**src/rtl/conv_sample_feeder.sv**
```systemverilog
`default_nettype none
// ============================================================================
//  Module      : conv_sample_feeder
//  Description : Single-entry sample buffer and issue sequencer feeding a
//                convolution controller. Issues one sample or one coefficient
//                load at a time, waits for the controller to go idle, and
//                tracks the row/column position of the next sample.
//  Revision    : 1.0 - initial release
// ============================================================================
module conv_sample_feeder (
    input  logic        clk,
    input  logic        n_rst,
    input  logic        in_valid,
    input  logic [15:0] in_data,
    output logic        in_ready,
    input  logic [7:0]  cfg_width,
    input  logic        coeff_req,
    input  logic        frame_start,
    input  logic        modwait,
    output logic        sample_load_en,
    output logic        new_row,
    output logic        coeff_load_en,
    output logic [15:0] sample_data,
    output logic [7:0]  col_count,
    output logic [15:0] row_count
);

    localparam logic [2:0] ST_IDLE      = 3'd0;
    localparam logic [2:0] ST_ISSUE     = 3'd1;
    localparam logic [2:0] ST_COEFF     = 3'd2;
    localparam logic [2:0] ST_WAIT1     = 3'd3;
    localparam logic [2:0] ST_WAIT_BUSY = 3'd4;

    localparam logic [7:0] MIN_WIDTH    = 8'd3;

    logic [2:0]  state_q, state_d;
    logic        buf_full_q, buf_full_d;
    logic [15:0] buf_data_q, buf_data_d;
    logic        coeff_pend_q, coeff_pend_d;
    logic        frame_pend_q, frame_pend_d;
    logic [7:0]  col_q, col_d;
    logic [15:0] row_q, row_d;

    logic [7:0]  eff_width;
    logic        last_col;
    logic        accept;

    // Widths below three collapse to three; ">=" keeps the column counter
    // bounded even if the width is lowered mid-row.
    assign eff_width = (cfg_width < MIN_WIDTH) ? MIN_WIDTH : cfg_width;
    assign last_col  = (col_q >= (eff_width - 8'd1));

    // Ready is held low combinationally while reset is asserted.
    assign in_ready  = n_rst & ~buf_full_q;
    assign accept    = in_valid & in_ready;

    assign sample_data = buf_data_q;
    assign col_count   = col_q;
    assign row_count   = row_q;

    // State register.
    always_ff @(posedge clk) begin
        if (!n_rst) begin
            state_q <= ST_IDLE;
        end else begin
            state_q <= state_d;
        end
    end

    // Next-state logic; a pending coefficient load wins over a buffered sample.
    always_comb begin
        state_d = state_q;
        case (state_q)
            ST_IDLE: begin
                if (coeff_pend_q && !modwait) begin
                    state_d = ST_COEFF;
                end else if (buf_full_q && !modwait) begin
                    state_d = ST_ISSUE;
                end
            end
            ST_ISSUE:     state_d = ST_WAIT1;
            ST_COEFF:     state_d = ST_WAIT1;
            ST_WAIT1:     state_d = ST_WAIT_BUSY;
            ST_WAIT_BUSY: begin
                if (!modwait) begin
                    state_d = ST_IDLE;
                end
            end
            default:      state_d = ST_IDLE;
        endcase
    end

    // Moore output decode; the two strobes come from distinct states.
    always_comb begin
        sample_load_en = 1'b0;
        coeff_load_en  = 1'b0;
        new_row        = 1'b0;
        case (state_q)
            ST_ISSUE: begin
                sample_load_en = 1'b1;
                new_row        = (col_q == 8'd0) && (row_q != 16'd0);
            end
            ST_COEFF: coeff_load_en = 1'b1;
            default: ;
        endcase
    end

    // Datapath next-state: buffer, pending flags and position counters.
    always_comb begin
        buf_full_d   = buf_full_q;
        buf_data_d   = buf_data_q;
        coeff_pend_d = coeff_pend_q;
        frame_pend_d = frame_pend_q;
        col_d        = col_q;
        row_d        = row_q;

        // Buffer empties as the sample is issued; refills whenever empty.
        if (state_q == ST_ISSUE) begin
            buf_full_d = 1'b0;
        end
        if (accept) begin
            buf_full_d = 1'b1;
            buf_data_d = in_data;
        end

        // Leaving COEFF retires the request; repeats while pending merge.
        if (state_q == ST_COEFF) begin
            coeff_pend_d = 1'b0;
        end else if (coeff_req) begin
            coeff_pend_d = 1'b1;
        end

        // Position advances as each sample leaves ISSUE; row wraps naturally.
        if (state_q == ST_ISSUE) begin
            if (last_col) begin
                col_d = 8'd0;
                row_d = row_q + 16'd1;
            end else begin
                col_d = col_q + 8'd1;
            end
        end

        // Frame restart only touches the counters from IDLE; otherwise it
        // is remembered until the sequencer next rests in IDLE.
        if (state_q == ST_IDLE) begin
            if (frame_start || frame_pend_q) begin
                col_d        = 8'd0;
                row_d        = 16'd0;
                frame_pend_d = 1'b0;
            end
        end else if (frame_start) begin
            frame_pend_d = 1'b1;
        end
    end

    // Datapath registers; reset discards any buffered sample.
    always_ff @(posedge clk) begin
        if (!n_rst) begin
            buf_full_q   <= 1'b0;
            buf_data_q   <= 16'd0;
            coeff_pend_q <= 1'b0;
            frame_pend_q <= 1'b0;
            col_q        <= 8'd0;
            row_q        <= 16'd0;
        end else begin
            buf_full_q   <= buf_full_d;
            buf_data_q   <= buf_data_d;
            coeff_pend_q <= coeff_pend_d;
            frame_pend_q <= frame_pend_d;
            col_q        <= col_d;
            row_q        <= row_d;
        end
    end

endmodule
`default_nettype wire

```
**config.mk**
```make
export PLATFORM = asap7
export DESIGN_NAME = conv_sample_feeder
export DESIGN_NICKNAME = d
export VERILOG_FILES = /design/src/rtl/conv_sample_feeder.sv
export SDC_FILE = /design/constraint.sdc
export NUM_CORES = 1
export LEC_CHECK = 0
export ABC_AREA = 0
export BUFFER_PORTS_ARGS = -buffer_cell BUFx2_ASAP7_75t_R
export CORE_MARGIN = 1
export CORE_UTILIZATION = 58
export CORNER = BC
export DETAILED_ROUTE_END_ITERATION = 6
export PLACE_DENSITY = 0.86
export RECOVER_POWER = 25
export SKIP_LAST_GASP = 1
export SLEW_MARGIN = 20
export SYNTH_ARGS = -nofsm -noshare
export SYNTH_HDL_FRONTEND = slang
export SYNTH_SLANG_ARGS = --single-unit
```
**constraint.sdc**
```tcl
# times in ps, capacitances in fF
create_clock -name clk -period 540 [get_ports clk]
set_input_delay 0 -clock clk [delete_from_list [all_inputs] [get_ports clk]]
set_output_delay 0 -clock clk [all_outputs]
set_load 1 [all_outputs]
```
**asap7_excerpts/config.mk**
```make
# Some lines of asap7/config.mk
# A value set with ?= is a default, which the design's own settings replace.
export DONT_USE_CELLS          = *x1p*_ASAP7* *xp*_ASAP7*
export DONT_USE_CELLS          += SDF* ICG*
export MIN_ROUTING_LAYER       ?= M2
export MIN_CLK_ROUTING_LAYER   ?= M4
export MAX_ROUTING_LAYER       ?= M7
```
**asap7_excerpts/tech.lef**
```lef
# Some lines of asap7/lef/asap7_tech_1x_201209.lef
LAYER M2
  TYPE ROUTING ;
  DIRECTION HORIZONTAL ;
  WIDTH 0.018 ;
  PITCH 0.045 0.036 ;
END M2
LAYER M3
  TYPE ROUTING ;
  DIRECTION VERTICAL ;
  PITCH 0.036 ;
  WIDTH 0.018 ;
END M3
LAYER M4
  TYPE ROUTING ;
  DIRECTION HORIZONTAL ;
  PITCH 0.048 ;
  WIDTH 0.024 ;
END M4
LAYER M5
  TYPE ROUTING ;
  DIRECTION VERTICAL ;
  PITCH 0.048 ;
  WIDTH 0.024 ;
END M5
LAYER M6
  TYPE ROUTING ;
  DIRECTION HORIZONTAL ;
  PITCH 0.064 ;
  WIDTH 0.032 ;
END M6
LAYER M7
  TYPE ROUTING ;
  DIRECTION VERTICAL ;
  PITCH 0.064 ;
  WIDTH 0.032 ;
  TYPE ROUTING ;
  DIRECTION VERTICAL ;
END M7
# Some lines of asap7/lef/asap7sc7p5t_28_R_1x_220121a.lef
SITE asap7sc7p5t
  CLASS CORE ;
  SIZE 0.054 BY 0.270 ;
END asap7sc7p5t
```
**asap7_excerpts/setRC.tcl**
```tcl
# Some lines of asap7/setRC.tcl
# Resistance in kohm and capacitance in fF, per um of wire. Final timing uses extracted values instead.
set_layer_rc -layer M2 -resistance 4.62311E-02 -capacitance 1.84542E-01
set_layer_rc -layer M3 -resistance 3.63251E-02 -capacitance 1.53955E-01
set_layer_rc -layer M4 -resistance 2.03083E-02 -capacitance 1.89434E-01
set_layer_rc -layer M5 -resistance 1.93005E-02 -capacitance 1.71593E-01
set_layer_rc -layer M6 -resistance 1.18619E-02 -capacitance 1.76146E-01
set_layer_rc -layer M7 -resistance 1.25311E-02 -capacitance 1.47030E-01
set_wire_rc -signal -resistance 3.23151E-02 -capacitance 1.73323E-01
set_wire_rc -clock -resistance 5.13971E-02 -capacitance 1.44549E-01
```
**asap7_excerpts/cells.lib**
```liberty
/* An excerpt, not the whole library; the values are those that the flow read. Cells: for some kinds
   of gate, the type with the most instances after synthesis (run 1). Some cells of the worst setup
   path after layout (run 1) are included. Delay tables are given for some arcs of that path, cut to
   the rows and columns near its slews and loads. The other tables are samples, cut to their first
   index points. All files have the units and conditions of the first. Everything else is left out.
   */
/* asap7/lib/NLDM/asap7sc7p5t_AO_RVT_FF_nldm_211120.lib.gz */
library (asap7sc7p5t_AO_RVT_FF_nldm_211120) {
  delay_model : table_lookup;
  capacitive_load_unit (1,ff);
  leakage_power_unit : "1pW";
  time_unit : "1ps";
  voltage_unit : "1V";
  input_threshold_pct_fall : 50;
  input_threshold_pct_rise : 50;
  nom_temperature : 0;
  nom_voltage : 0.77;
  output_threshold_pct_fall : 50;
  output_threshold_pct_rise : 50;
  slew_lower_threshold_pct_fall : 10;
  slew_lower_threshold_pct_rise : 10;
  slew_upper_threshold_pct_fall : 90;
  slew_upper_threshold_pct_rise : 90;
  operating_conditions (PVT_0P77V_0C) {
    process : 1;
    temperature : 0;
    voltage : 0.77;
  }
  cell (AO21x1_ASAP7_75t_R) {
    area : 0.08748;
    leakage_power () {
      value : 82.0151;
    }
    pin (Y) {
      direction : output;
      function : "(A1 * A2) + (B)";
    }
    pin (A1) {
      direction : input;
      capacitance : 0.620008;
    }
    pin (A2) {
      direction : input;
      capacitance : 0.634173;
    }
    pin (B) {
      direction : input;
      capacitance : 0.634463;
    }
  }
}
/* asap7/lib/NLDM/asap7sc7p5t_INVBUF_RVT_FF_nldm_220122.lib.gz */
library (asap7sc7p5t_INVBUF_RVT_FF_nldm_211120) {
  lu_table_template (delay_template_7x7_x1) {
    variable_1 : input_net_transition;
    variable_2 : total_output_net_capacitance;
  }
  cell (INVx1_ASAP7_75t_R) {
    area : 0.04374;
    leakage_power () {
      value : 32.6162;
    }
    pin (Y) {
      direction : output;
      function : "!A";
    }
    pin (A) {
      direction : input;
      capacitance : 0.683716;
    }
  }
  cell (INVx2_ASAP7_75t_R) {
    area : 0.05832;
    pin (Y) {
      direction : output;
      function : "!A";
      timing () {
        related_pin : "A";
        timing_sense : negative_unate;
        timing_type : combinational;
        cell_rise (delay_template_7x7_x1) {
          index_1 ("20, 40, 80");
          index_2 ("1.44, 2.88");
          values ( \
            "8.25895, 11.2629", \
            "10.978, 14.9511", \
            "14.7425, 20.1642" \
          );
        }
      }
    }
    pin (A) {
      direction : input;
      capacitance : 1.32045;
    }
  }
}
/* asap7/lib/NLDM/asap7sc7p5t_OA_RVT_FF_nldm_211120.lib.gz */
library (asap7sc7p5t_OA_RVT_FF_nldm_211120) {
  lu_table_template (delay_template_7x7_x1) {
    variable_1 : input_net_transition;
    variable_2 : total_output_net_capacitance;
  }
  cell (OA21x2_ASAP7_75t_R) {
    area : 0.10206;
    pin (Y) {
      direction : output;
      function : "(A1 * B) + (A2 * B)";
      timing () {
        related_pin : "A2";
        timing_sense : positive_unate;
        timing_type : combinational;
        cell_rise (delay_template_7x7_x1) {
          index_1 ("10, 20, 40");
          index_2 ("1.44, 2.88");
          values ( \
            "16.5926, 19.1316", \
            "19.3188, 21.8512", \
            "23.0486, 25.6471" \
          );
        }
      }
    }
    pin (A1) {
      direction : input;
      capacitance : 0.618357;
    }
    pin (A2) {
      direction : input;
      capacitance : 0.64849;
    }
    pin (B) {
      direction : input;
      capacitance : 0.636321;
    }
  }
}
/* asap7/lib/NLDM/asap7sc7p5t_SIMPLE_RVT_FF_nldm_211120.lib.gz */
library (asap7sc7p5t_SIMPLE_RVT_FF_nldm_250407) {
  lu_table_template (delay_template_7x7) {
    variable_1 : input_net_transition;
    variable_2 : total_output_net_capacitance;
  }
  power_lut_template (power_template_7x7) {
    variable_1 : input_transition_time;
    variable_2 : total_output_net_capacitance;
  }
  cell (AND3x1_ASAP7_75t_R) {
    area : 0.08748;
    cell_leakage_power : 64.4823;
    leakage_power () {
      value : 64.4823;
    }
    pin (Y) {
      direction : output;
      function : "(A * B * C)";
      internal_power () {
        related_pin : "C";
        rise_power (power_template_7x7) {
          index_1 ("5, 10, 20");
          index_2 ("0.72, 1.44, 2.88");
          values ( \
            "0.362125, 0.371959, 0.383826", \
            "0.351447, 0.361175, 0.373079", \
            "0.34154, 0.347904, 0.358508" \
          );
        }
      }
    }
    pin (A) {
      direction : input;
      capacitance : 0.653322;
    }
    pin (B) {
      direction : input;
      capacitance : 0.612447;
    }
    pin (C) {
      direction : input;
      capacitance : 0.645417;
    }
  }
  cell (AND4x1_ASAP7_75t_R) {
    area : 0.10206;
    pin (Y) {
      direction : output;
      function : "(A * B * C * D)";
      timing () {
        related_pin : "D";
        timing_sense : positive_unate;
        timing_type : combinational;
        cell_rise (delay_template_7x7) {
          index_1 ("10, 20");
          index_2 ("0.72, 1.44");
          values ( \
            "22.1376, 25.022", \
            "23.1777, 26.0617" \
          );
        }
      }
    }
    pin (A) {
      direction : input;
      capacitance : 0.65759;
    }
    pin (B) {
      direction : input;
      capacitance : 0.613859;
    }
    pin (C) {
      direction : input;
      capacitance : 0.612111;
    }
    pin (D) {
      direction : input;
      capacitance : 0.630056;
    }
  }
  cell (OR3x1_ASAP7_75t_R) {
    area : 0.08748;
    cell_leakage_power : 72.8067;
    leakage_power () {
      value : 72.8067;
    }
    pin (Y) {
      direction : output;
      function : "(A) + (B) + (C)";
      timing () {
        related_pin : "B";
        timing_sense : positive_unate;
        timing_type : combinational;
        cell_fall (delay_template_7x7) {
          index_1 ("20, 40");
          index_2 ("0.72, 1.44, 2.88");
          values ( \
            "22.4748, 25.0305, 29.2927", \
            "25.9875, 28.6273, 33.0291" \
          );
        }
      }
    }
    pin (A) {
      direction : input;
      capacitance : 0.653695;
    }
    pin (B) {
      direction : input;
      capacitance : 0.613187;
    }
    pin (C) {
      direction : input;
      capacitance : 0.646268;
    }
  }
  cell (OR3x2_ASAP7_75t_R) {
    area : 0.10206;
    pin (Y) {
      direction : output;
      function : "(A) + (B) + (C)";
      timing () {
        related_pin : "C";
        timing_sense : positive_unate;
        timing_type : combinational;
        cell_fall (delay_template_7x7) {
          index_1 ("20, 40");
          index_2 ("1.44, 2.88, 5.76");
          values ( \
            "27.023, 29.9376, 34.6591", \
            "29.9781, 32.9546, 37.7433" \
          );
        }
      }
    }
    pin (A) {
      direction : input;
      capacitance : 0.654571;
    }
    pin (B) {
      direction : input;
      capacitance : 0.613134;
    }
    pin (C) {
      direction : input;
      capacitance : 0.643408;
    }
  }
}
/* asap7/lib/NLDM/asap7sc7p5t_SEQ_RVT_FF_nldm_220123.lib */
library (asap7sc7p5t_SEQ_RVT_FF_nldm_220123) {
  lu_table_template (delay_template_7x7) {
    variable_1 : input_net_transition;
    variable_2 : total_output_net_capacitance;
  }
  power_lut_template (passive_power_template_7x1) {
    variable_1 : input_transition_time;
  }
  cell (DFFHQNx1_ASAP7_75t_R) {
    area : 0.2916;
    leakage_power () {
      value : 150.698;
    }
    pin (QN) {
      direction : output;
      function : "IQN";
      timing () {
        related_pin : "CLK";
        timing_sense : non_unate;
        timing_type : rising_edge;
        cell_fall (delay_template_7x7) {
          index_1 ("20, 40, 80");
          index_2 ("2.88, 5.76");
          values ( \
            "45.8049, 54.6668", \
            "49.7248, 58.5865", \
            "54.8955, 63.7651" \
          );
        }
      }
    }
    pin (CLK) {
      direction : input;
      capacitance : 0.52201;
      internal_power () {
        when : "(!D * !QN)";
        fall_power (passive_power_template_7x1) {
          index_1 ("5, 10, 20");
          values ( \
            "0.729938, 0.724046, 0.718802" \
          );
        }
      }
    }
    pin (D) {
      direction : input;
      capacitance : 0.62135;
    }
    ff (IQN,IQNN) {
      clocked_on : "CLK";
      next_state : "!D";
    }
  }
}
```
==> Word-level counts from Yosys, hierarchy flattened <==
Cells that the tools add are included.
{ "op_classes": {"add_sub_neg": 3, "mux": 21, "magnitude_cmp": 2, "bitwise_logic": 4, "eq_ne": 7, "n_reduce_logical": 14} }
{ "ops": {"columns": ["op", "n"], "rows": [
  ["$mux 16", 4],
  ["$mux 8", 5],
  ["$add 16x1->16 const B", 1],
  ["$reduce_bool 16->1", 1],
  ["$pmux 3 s4", 1],
  ["$mux 3", 3],
  ["$add 8x1->8 const B", 1],
  ["$ge 8x8->1", 1],
  ["$logic_not 8->1", 1],
  ["$lt 8x2->1 const B", 1],
  ["$mux 1", 8],
  ["$sub 8x1->8 const B", 1],
  ["$eq 3x2->1 const B", 2],
  ["$reduce_and 2->1", 2],
  ["$reduce_bool 2->1", 2],
  ["$reduce_or 2->1", 2],
  ["$eq 3x1->1 const B", 1],
  ["$eq 3x3->1 const B", 1],
  ["$logic_and 1x1->1", 3],
  ["$logic_not 3->1", 1],
  ["$ne 3x3->1 const B", 1],
  ["$and 1x1->1", 2],
  ["$ne 2x1->1 const B", 1],
  ["$ne 2x2->1 const B", 1],
  ["other kinds (3)", 4]
]} }
{ "word_totals": {"register_bits": 46} }

==> Depth between registers and ports, before layout <==
Gate-level depths: netlist (run 1).
{ "depth": {"depth_word": 8, "mapped_depth": 11, "depth_no_buf": 8} }

==> Least setup slack after synthesis (run 1) <==
No wires, ideal clock.
{ "synth_timing": {"path_kind": "reg2reg", "start": "register row_q[1], in the netlist row_count[1]", "end": "register row_q[14], in the netlist row_count[14]", "slack_ps": 249.1, "arrival_ps": 275.8, "stages_incl_launch_ff": 9, "setup_ps": 15.1, "cell_sequence": "DFFHQNx1 -> OR3x1 -> OR5x1 -> OR3x2 -> OR4x2 -> OR5x1 -> INVx2 -> AND4x1 -> OA21x2"} }
{ "synth_via": {"elab_chain_cells": 5} }
{ "synth_rtl": {"columns": ["item", "line_no", "rtl"], "rows": [
  ["start, declared", "42", "logic [15:0] row_q, row_d;"],
  ["start signal, assigned", "171", "row_q <= row_d;"],
  ["$add 16x1->16 (*)", "137", "row_d = row_q + 16'd1;"],
  ["$mux 16 (*)", "135", "if (last_col) begin"],
  ["$mux 16 (*)", "134", "if (state_q == ST_ISSUE) begin"],
  ["$mux 16", "146", "if (frame_start || frame_pend_q) begin"],
  ["$mux 16 (*)", "145", "if (state_q == ST_IDLE) begin"]
]} }
Every way passes the cells marked *; elsewhere a longest branch is shown, timed or not.
A chain may end at the register's enable or synchronous reset.

==> Worst setup path in the final report (run 1) <==
Ends and elaborated chain as after synthesis.

==> The excerpt's cells in the synthesized netlist (run 1) <==
{ "synth_cell_usage": {"columns": ["cell", "n", "area_um2"], "rows": [
  ["INVx1", 52, 2.274],
  ["DFFHQNx1", 46, 13.414],
  ["AND3x1", 32, 2.799],
  ["AO21x1", 29, 2.537],
  ["OR3x1", 13, 1.137],
  ["OA21x2", 12, 1.225],
  ["AND4x1", 6, 0.612],
  ["OR3x2", 1, 0.102],
  ["INVx2", 1, 0.058],
  ["other types (31)", 118, 13.428],
  ["all cells", 310, 37.587]
]} }

==> Slew, load and delay along the final worst setup path (run 1) <==
Extracted parasitics: loads include the wires, and delays are computed at the effective capacitance, not at the whole load.
{ "layout_launch": {"path_kind": "reg2reg", "launch_clock_arrival_ps": 40.9} }
{ "layout_path_arcs": {"columns": ["cell", "pins", "edge_in_out", "wire_delay_in_ps", "input_transition_ps", "output_load_fF", "arc_delay_ps", "out_arrival_ps"], "rows": [
  ["DFFHQNx1", "CLK to QN", "rise to fall", 0.0, 33.6, 4.27, 52.5, 93.5],
  ["OR3x1", "B to Y", "fall to fall", 0.4, 32.8, 1.42, 27.2, 121.0],
  ["OR5x1", "E to Y", "fall to fall", 0.2, 12.7, 3.35, 42.3, 163.5],
  ["OR3x2", "C to Y", "fall to fall", 0.3, 26.1, 4.47, 33.3, 197.2],
  ["OR4x2", "D to Y", "fall to fall", 0.3, 19.0, 4.30, 39.5, 237.0],
  ["OR5x1", "E to Y", "fall to fall", 0.4, 20.6, 4.97, 48.0, 285.3],
  ["INVx2", "A to Y", "fall to rise", 0.6, 34.8, 2.72, 13.5, 299.4],
  ["AND4x1", "D to Y", "rise to rise", 0.2, 16.5, 0.91, 23.5, 323.1],
  ["OA21x2", "A2 to Y", "rise to rise", 0.1, 12.0, 0.69, 15.8, 339.0]
]} }
{ "layout_path_end": {"arrival_ps": 339.1, "required_ps": 573.1, "slack_ps": 234.0} }

==> reports/metrics.yaml, run 1 <==
worst_setup_path:
  cp-end-kind: "flop"
  critPathMaxFanout: 6
  worst_r2r_path_depth: 8
  crit_family: "simple AND/OR/NAND/NOR gates"
  path_class: "flop to flop"
  worst-path-buf-inv: 1
  startpoint_type: "flop"
  r2r_setup_slack_ps: 234
  cp.arrival_ps: 339
  crit_top_cell: "OR5x1"
  cp_data_required_time_ps: 573
  path_cells: "OR3x1, OR5x1, OR3x2, OR4x2, OR5x1, INVx2, AND4x1, OA21x2"
  cpPeakStageDelay_ps: 53
  cp_slowest_cell: "DFFHQNx1"
  r2r_start: "row_count[1]"
  r2r-end: "row_count[14]"
detailed_routing:
  ant_nets: 0
  wl_per_cell_um: 1.67
  wl_um: 819
  avgViaCountPerCell: 6.49
  drc_errors: 0
  drt_iter0_markers: 64
  vias: 3189
  dr.pass1.iters: 4
placed_design:
  place.port_buffers: 73
  post-place-ws_ps: 238
  placed_area_um2: 43.3
  dp_hpwl_um: 556
  finalWeightedCongestion: 0.547
sta:
  min_period_ps: 306
  worst_slew_pin_slew_ps: 87.6
  skew_ps: 4.42
  setup_slack_ps: 234
  rsz0062_at_grt: "false"
  fmax_mhz: 3270
  tns_ps: 0
  slew_viol_final: 0
  setup_viol: 0
  period_share_pct: 56.7
  final-hold-violation-count: 0
  relSlewSlack_pct: 72.6
  fin_hold_ws_ps: 1.12
grt:
  gr-total-overflow: 0
  grt_usage_pct: 10.2
  grt_first_pass_wirelength_um: 1350
  grt_pass1_vias: 3140
  grt_max_degree: 26
clock_tree:
  clkSinkCount: 46
  postCtsSetupBuffers: 0
  cts_hold_buf: 57
  cts_resized: 0
  clk-insertion-delay-late_ps: 42
  h-tree-depth: 2
  cts_buffers: 5
  clockRootBuffer: "BUFx2"
  cts_tree: "built"
  clk_pin_slew_ps: 34
  cts_buffer_depth: 2
floorplan:
  die_h_um: 10.1
  rows: 29
  ios: 74
  start_util_pct: 60.1
  dieArea_um2: 101
  core_um2: 62.6
  die_w_um: 10.1
synthesis:
  synth_cells: 310
  syn_nets: 340
  netlist_area_um2: 37.6
  ys_types: 40
  ys.flop_type: "DFFHQNx1"
  synth_area_per_cell_um2: 0.121
  ys_seq_area_share_pct: 35.7
  ys_ff_latch: 46
  yosysWarnings: 1
  synth-async-reset-ratio_pct: 0
finish:
  final_cell_mix: "BUFx2 (135), INVx1 (52), DFFHQNx1 (46)"
  fillers: 303
  diodes: 0
  fin_area_um2: 48.1
  layout_commonest_cell: "BUFx2"
  drive_above_1_share_pct: 46.2
  nNetsFinal: 462
  area_growth_pct: 27.9
power_and_ir_drop:
  power_leakage_nw: 30.7
  ir_drop_v: 0.00230
  powerDensity_nw_per_um2: 6160
status:
  outcome: "finished, final reports clean"
hold_path:
  hold_path.class: "primary input to flop"
  worstHoldStart: "frame_start"
  whs_endpoint: "frame_pend_q"
  holdPathStages: 5
run:
  maxCapViolCount: 0
==> layout make-up <==
cell class | count | area, µm² | area share [%]
multi-input cells | 195 | 20.5 | 42.6
flip-flops and latches | 46 | 13.4 | 27.9
repair buffers | 130 | 9.48 | 19.7
inverters | 54 | 2.41 | 5.00
well taps | 58 | 1.69 | 3.52
clock buffers | 5 | 0.365 | 0.758
clock inverters | 3 | 0.248 | 0.515
==> cells in the mapped netlist (all sizes together) (7+ instances only) <==
library cell,instances,area share [%]
AND2,9,2.1
AND3,34,8.0
AND4,7,1.9
AO21,30,7.0
BUF,15,3.4
DFFHQN,46,36
INV,54,6.4
NAND2,11,2.6
NOR2,10,2.3
OA21,12,3.3
OA211,9,2.8
OAI21,9,2.8
OR2,7,1.8
OR3,19,5.0
==> how the worst max path moves through the flow <==
stage,start,to,cells after the start
6_report,row_count[1],row_count[14],8
5_1_grt,row_count[1],row_count[14],8
4_1_cts,row_count[1],row_count[14],8
3_5_place_dp,row_count[1],row_count[14],8
3_3_place_gp,row_count[1],row_count[14],8
2_1_floorplan,row_count[1],row_count[14],8
==> cells by family (layout without fill, tap and decap cells) <==
family,count (synthesis),count (layout),share of synthesized area [%]
AOI/OAI and AO/OA,78,78,23.5
xor gates and xnor gates,5,5,2.17
DFF,46,46,35.7
buffers and inverters,69,192,9.81
and+or+nand+nor,112,112,28.8
==> per-layer routing <==
metal	track usage (%)	up-vias	routed length, µm
M3	20.7	200	390
M2	20.6	1656	290
M5	2.26	0	23
M7	0	-	0
M4	6.24	29	114
M1	-	1304	-
M6	0	0	0
==> power breakdown <==
part | total, mW | leakage (nW) | internal (mW) | switching, mW
Combinational | 0.0853 | 22.8 | 0.0441 | 0.0412
Sequential | 0.149 | 7.52 | 0.140 | 0.00886
Clock | 0.0623 | 0.397 | 0.0167 | 0.0457
==> tightest hold or removal path: stages <==
cell and delay [ps]:
BUFx2 11, BUFx2 12, BUFx2 12, INVx1 8, AOI211x1 13
==> metrics by stage <==
stage,std cells,power (mW),utilization (%)
after global placement,426,0.226,69.2
final,491,0.296,76.8
after floorplan,310,0.211,-
after detailed placement,426,0.227,69.2
after CTS,491,0.295,76.8
after global routing,491,0.304,76.8
==> sequential cells by signal, indices dropped and copies added (netlist names) <==
register and cells:
frame_pend_q 1, col_count 8, buf_full_q 1, sample_data 16, row_count 16, state_q 3
coeff_pend_q 1
(Power assumes the default switching activity.)
==> run 2, diff against run 1 <==
- CORE_UTILIZATION: 58 -> 54
- PLACE_DENSITY: 0.86 -> 0.81
- clock period: 540 -> 300 ps (I/O delays scaled with it)
==> run 2 against run 1 <==
Compared with the run above:
- worst setup slack worse by 220 ps
- final cell count is 2.9% higher
- hold slack better by 0.60 ps
- combinational power is 97% higher
- sequential cell count is the same
- fmax up 5.5%
==> reports/metrics.yaml, run 2 (synthesized netlist as in run 1, its figures left out) <==
detailed_routing:
  avgViaCountPerCell: 6.46
  drt_iter0_markers: 62
  wl_m3_um: 401
  dr.pass1.iters: 4
  drc_errors: 0
  wl_per_cell_um: 1.63
  top_layer: "M5"
  wl_um: 822
  wl_m4_um: 96
  vias: 3261
  ant_nets: 0
  m2_length_um: 298
finish:
  final_cell_mix: "BUFx2 (138), INVx1 (52), DFFHQNx1 (46)"
  area_growth_pct: 30.9
  nNetsFinal: 474
  diodes: 0
  layoutNonFillerInstCount: 505
  layout_commonest_cell: "BUFx2"
  drive_above_1_share_pct: 47.6
power_and_ir_drop:
  ir_drop_v: 0.00334
  intPower_mw: 0.370
  power_frac_seq_pct: 47.5
  clockPowerShare_pct: 22.0
  p_switching_mw: 0.180
  power_leakage_nw: 32.1
  powerDensity_nw_per_um2: 11200
  netSwitchingFraction_pct: 32.7
  p_comb_share_pct: 30.5
clock_tree:
  cts_buffers: 5
  clk_pin_slew_ps: 38
  clk-insertion-delay-late_ps: 43
  h-tree-depth: 2
  cts_buffer_depth: 2
  cts_tree: "built"
  clockRootBuffer: "BUFx2"
  postCtsSetupBuffers: 0
  clkSinkCount: 46
  cts_resized: 0
sta:
  relSlewSlack_pct: 72.9
  worst_slew_pin_slew_ps: 86.9
  rsz0062_at_grt: "false"
  min_period_ps: 290
  skew_ps: 5.15
  tns_ps: 0
  final-hold-violation-count: 0
  period_share_pct: 96.7
  slew_viol_final: 0
  setup_viol: 0
  fmax_mhz: 3450
  fin_hold_ws_ps: 1.73
worst_setup_path:
  cp-startpoint: "row_count[2]"
  path_class: "flop to flop"
  r2r_start: "row_count[2]"
  critPathMaxFanout: 6
  r2r_setup_slack_ps: 10
  cp.arrival_ps: 325
  cp-end-kind: "flop"
  startpoint_type: "flop"
  cp_data_required_time_ps: 335
placed_design:
  place.port_buffers: 73
  finalWeightedCongestion: 0.541
  post-place-cells: 437
  dp_hpwl_um: 549
grt:
  gr-total-overflow: 0
  grt_usage_pct: 9.39
  grt_pass1_vias: 3095
  grt_max_degree: 24
  grt_first_pass_wirelength_um: 1350
floorplan:
  core_um2: 67.4
  rows: 30
  die_w_um: 10.3
  die_h_um: 10.3
  ios: 74
  start_util_pct: 55.8
  dieArea_um2: 107
hold_path:
  hold_path.class: "primary input to flop"
  worstHoldStart: "in_data[4]"
run:
  maxCapViolCount: 0
status:
  outcome: "finished, final reports clean"
-- run 2: cell types whose count changed in the layout (fill, tap and decap cells not counted) --
cell,change
BUFx2,+3
INVx3,-1
INVx5,-1
INVx6,+2
BUFx3,+9
-- run 2: power groups by stage --
stage / Sequential (mW) / Clock [mW] / Combinational, mW
floorplan: 0.270 / 0 / 0.110
global placement: 0.270 / 0 / 0.145
detailed placement: 0.270 / 0 / 0.146
CTS: 0.262 / 0.121 / 0.166
global route: 0.263 / 0.126 / 0.176
finish: 0.262 / 0.121 / 0.168
-- run 2: what timing repair did --
item,CTS,global route
setup endpoints to repair,0,0
hold endpoints to repair,22,0
hold buffers,60,0
-- run 2: layer usage --
layer | up-vias | GRT usage (%)
M7 | - | 0
M3 | 213 | 19.1
M5 | 0 | 2.45
M1 | 1329 | -
M2 | 1681 | 19.8
M4 | 38 | 4.30
M6 | 0 | 0
-- run 2: area by class of cell --
cell class / count / area, µm²
clock buffer: 5 / 0.365
multi-input combinational: 195 / 20.5
tap: 60 / 1.75
inverter: 54 / 2.41
timing repair buffer: 142 / 10.5
clock inverter: 3 / 0.306
sequential: 46 / 13.4
fill: 305 / 18.2
-- run 2: path summary, 6_finish.rpt --
path                          to  depth (start not counted)
setup / recovery   row_count[14]                          8
hold reg to reg    row_count[11]                          1
setup reg to reg   row_count[14]                          8
hold / removal    sample_data[4]                          5
-- run 2: critical path, cell delays in order (launching register included) --
cell and delay, ps:
DFFHQNx1 43, OR3x1 24, OR5x1 42, OR3x2 33, OR4x2 39, OR5x1 48
INVx2 14, AND4x1 23, OA21x2 16
-- run 2: stage by stage --
stage / setup slack, ps / area (µm²) / util, % / power, mW
after floorplan: 9.13 / 37.6 / - / 0.381
after global placement: 15.2 / 44.2 / 65.6 / 0.415
after detailed placement: 12.2 / 44.2 / 65.6 / 0.416
after CTS: 10.9 / 49.2 / 73.1 / 0.548
after global routing: 4.20 / 49.2 / 73.1 / 0.565
final: 9.96 / 49.2 / 73.1 / 0.551
==> run 3, diff against run 2 <==
- ABC_AREA: 0 -> 1
- CORE_UTILIZATION: 54 -> 56
- PLACE_DENSITY: 0.81 -> 0.83
==> run 3 against run 2 <==
Compared with the run above:
- critical endpoint is now row_count[15]
- combinational power up 52%
- clock-buffer cell count increased by 1
- final area is 13% higher
- worst setup slack improved by 47 ps
- final cell count is 14% higher
- synthesized cell count increased by 22%
- highest routed layer unchanged
- sequential power is 5% higher
- critical path type unchanged
==> reports/metrics.yaml, run 3 <==
status:
  outcome: "finished, final reports clean"
worst_setup_path:
  worst_r2r_path_depth: 10
  cp.arrival_ps: 276
  critPathMaxFanout: 5
  r2r_start: "state_q[2]"
  r2r_setup_slack_ps: 57
  startpoint_type: "flop"
  r2r-end: "row_count[15]"
  cp-end-kind: "flop"
  cp_data_required_time_ps: 332
  path_class: "flop to flop"
synthesis:
  ys_ff_latch: 46
  synth_area_per_cell_um2: 0.115
  synth.top_cell.area_share_pct: 30.7
  yosys-top-cells-area: "DFFHQNx1 (31%), NOR2x1 (8.4%), AOI21x1 (8.0%)"
  netlist_area_um2: 43.8
  ys_seq_area_share_pct: 30.7
  ys.flop_type: "DFFHQNx1"
  synth_cells: 379
  yosys-top-cells-count: "INVx1 (71), DFFHQNx1 (46), NOR2x1 (42)"
  yosysWarnings: 1
  syn_nets: 409
  synth.most_common_cell: "INVx1"
  synth-async-reset-ratio_pct: 0
  synth_top_cell_by_area: "DFFHQNx1"
  ys_types: 29
sta:
  fmax_mhz: 4110
  slew_viol_final: 0
  rsz0062_at_grt: "false"
  relSlewSlack_pct: 70.1
  final-hold-violation-count: 0
  setup_viol: 0
  tns_ps: 0
  period_share_pct: 81.1
  skew_ps: 4.64
  worst_slew_pin_slew_ps: 95.6
  min_period_ps: 243
grt:
  grt_pass1_vias: 3512
  grt_first_pass_wirelength_um: 1500
  grt_max_degree: 24
  gr-total-overflow: 0
  grt_usage_pct: 9.35
detailed_routing:
  avgViaCountPerCell: 6.12
  wl_um: 887
  m2_length_um: 323
  dr.pass1.iters: 4
  top_layer: "M5"
  wl_m4_um: 91
  drt_iter0_markers: 56
  ant_nets: 0
  drc_errors: 0
  wl_per_cell_um: 1.55
  vias: 3511
  wl_m3_um: 442
run:
  maxCapViolCount: 0
clock_tree:
  cts_buffer_depth: 2
  clockRootBuffer: "BUFx2"
  clk-insertion-delay-late_ps: 43
  cts_tree: "built"
  cts_buffers: 5
  clkSinkCount: 46
  h-tree-depth: 2
  clk_pin_slew_ps: 35
placed_design:
  placed_area_um2: 50.4
  finalWeightedCongestion: 0.567
  dp_hpwl_um: 640
  place.port_buffers: 73
finish:
  drive_above_1_share_pct: 37.1
  nNetsFinal: 539
  final_cell_mix: "BUFx2 (136), INVx1 (71), DFFHQNx1 (46)"
  area_growth_pct: 26.6
  fin_area_um2: 55.4
  diodes: 0
  layout_commonest_cell: "BUFx2"
hold_path:
  whs_endpoint: "sample_data[3]"
  holdPathStages: 5
  worstHoldStart: "in_data[3]"
  hold_path.class: "primary input to flop"
power_and_ir_drop:
  powerDensity_nw_per_um2: 12000
  ir_drop_v: 0.00373
  power_leakage_nw: 35.1
floorplan:
  die_h_um: 10.8
  dieArea_um2: 117
  start_util_pct: 57.5
  ios: 74
  core_um2: 76.0
  rows: 32
  die_w_um: 10.8
==> run 3: cell count changes in the layout (fill, tap and decap cells not counted), moves of 6 or more <==
cell	previous run	this run
AO21x1	29	22
OR3x1	13	1
OA211x2	9	2
NAND2x2	0	6
NOR2x1	10	42
OAI21x1	9	29
BUFx3	9	1
OA21x2	12	2
AOI21x1	6	30
NOR2x2	0	9
INVx1	52	71
XOR2x2	1	8
NAND2x1	11	38
==> run 3: metrics by stage <==
step                worst slack [ps]  util [%]  total power, mW  cells  hold WS [ps]
detailed placement              36.4      66.2            0.511    508          15.6
global placement                43.4      66.2            0.509    508          15.3
finish                          56.8      72.8            0.666    574          2.91
floorplan                       70.3         -            0.463    379          3.58
CTS                             57.0      72.8            0.662    574          2.91
global route                    45.6      72.8            0.684    574          2.39
==> run 3: logic make-up (layout without fill, tap and decap cells) <==
logic type             Yosys count  in the layout  share of synthesized area (%)
XOR/XNOR                        10             10                           3.67
AO/OA/AOI/OAI                   86             86                           21.7
buffers and inverters           84            215                           9.20
flip-flops                      46             46                           30.7
AND/OR/NAND/NOR                153            153                           34.8
==> run 3: how the worst max path moves through the flow <==
stage | from | cells after the start | slack, ps | end
5_1_grt | col_count[0] | 12 | 46 | col_count[4]
6_report | state_q[2] | 10 | 57 | row_count[15]
4_1_cts | state_q[2] | 10 | 57 | row_count[15]
3_3_place_gp | cfg_width[2] | 14 | 43 | col_count[2]
2_1_floorplan | state_q[2] | 10 | 70 | row_count[15]
3_5_place_dp | cfg_width[2] | 14 | 36 | col_count[2]
==> run 3: final cells by class <==
type	instances	area (µm²)
flip-flops and latches	46	13.4
inverters	75	3.37
clock inverters	2	0.190
clock buffers	6	0.598
well taps	64	1.87
fillers	382	20.7
multi-input cells	249	26.3
repair buffers	132	9.64
==> run 3: critical path: stages (launching register included) <==
cell and delay [ps]:
DFFHQNx1 51, NAND2x1 14, NOR2x1 21, AND3x1 31
NAND2x1 19, NOR2x1 18, AND3x1 28, NAND3x1 17
AOI21x1 14, NAND2x1 9, AOI21x1 8
==> run 3: what timing repair did <==
item / in CTS / in global routing
setup buffers: 0 / 0
hold buffers: 58 / 0
hold endpoints to repair: 22 / 0
resized for setup: 0 / 0
==> run 3: power breakdown <==
| part | internal [mW] | switching, mW | leakage, nW |
|---|---|---|---|
| Clock | 0.0511 | 0.0839 | 0.593 |
| Combinational | 0.114 | 0.142 | 27.0 |
| Sequential | 0.263 | 0.0131 | 7.53 |
==> run 3: per-layer routing <==
metal  track usage [%]  up-vias
M1                   -     1457
M5                2.40        0
M4                3.81       44
M3                19.8      199
M6                   0        0
M2                19.3     1811
M7                   0        -
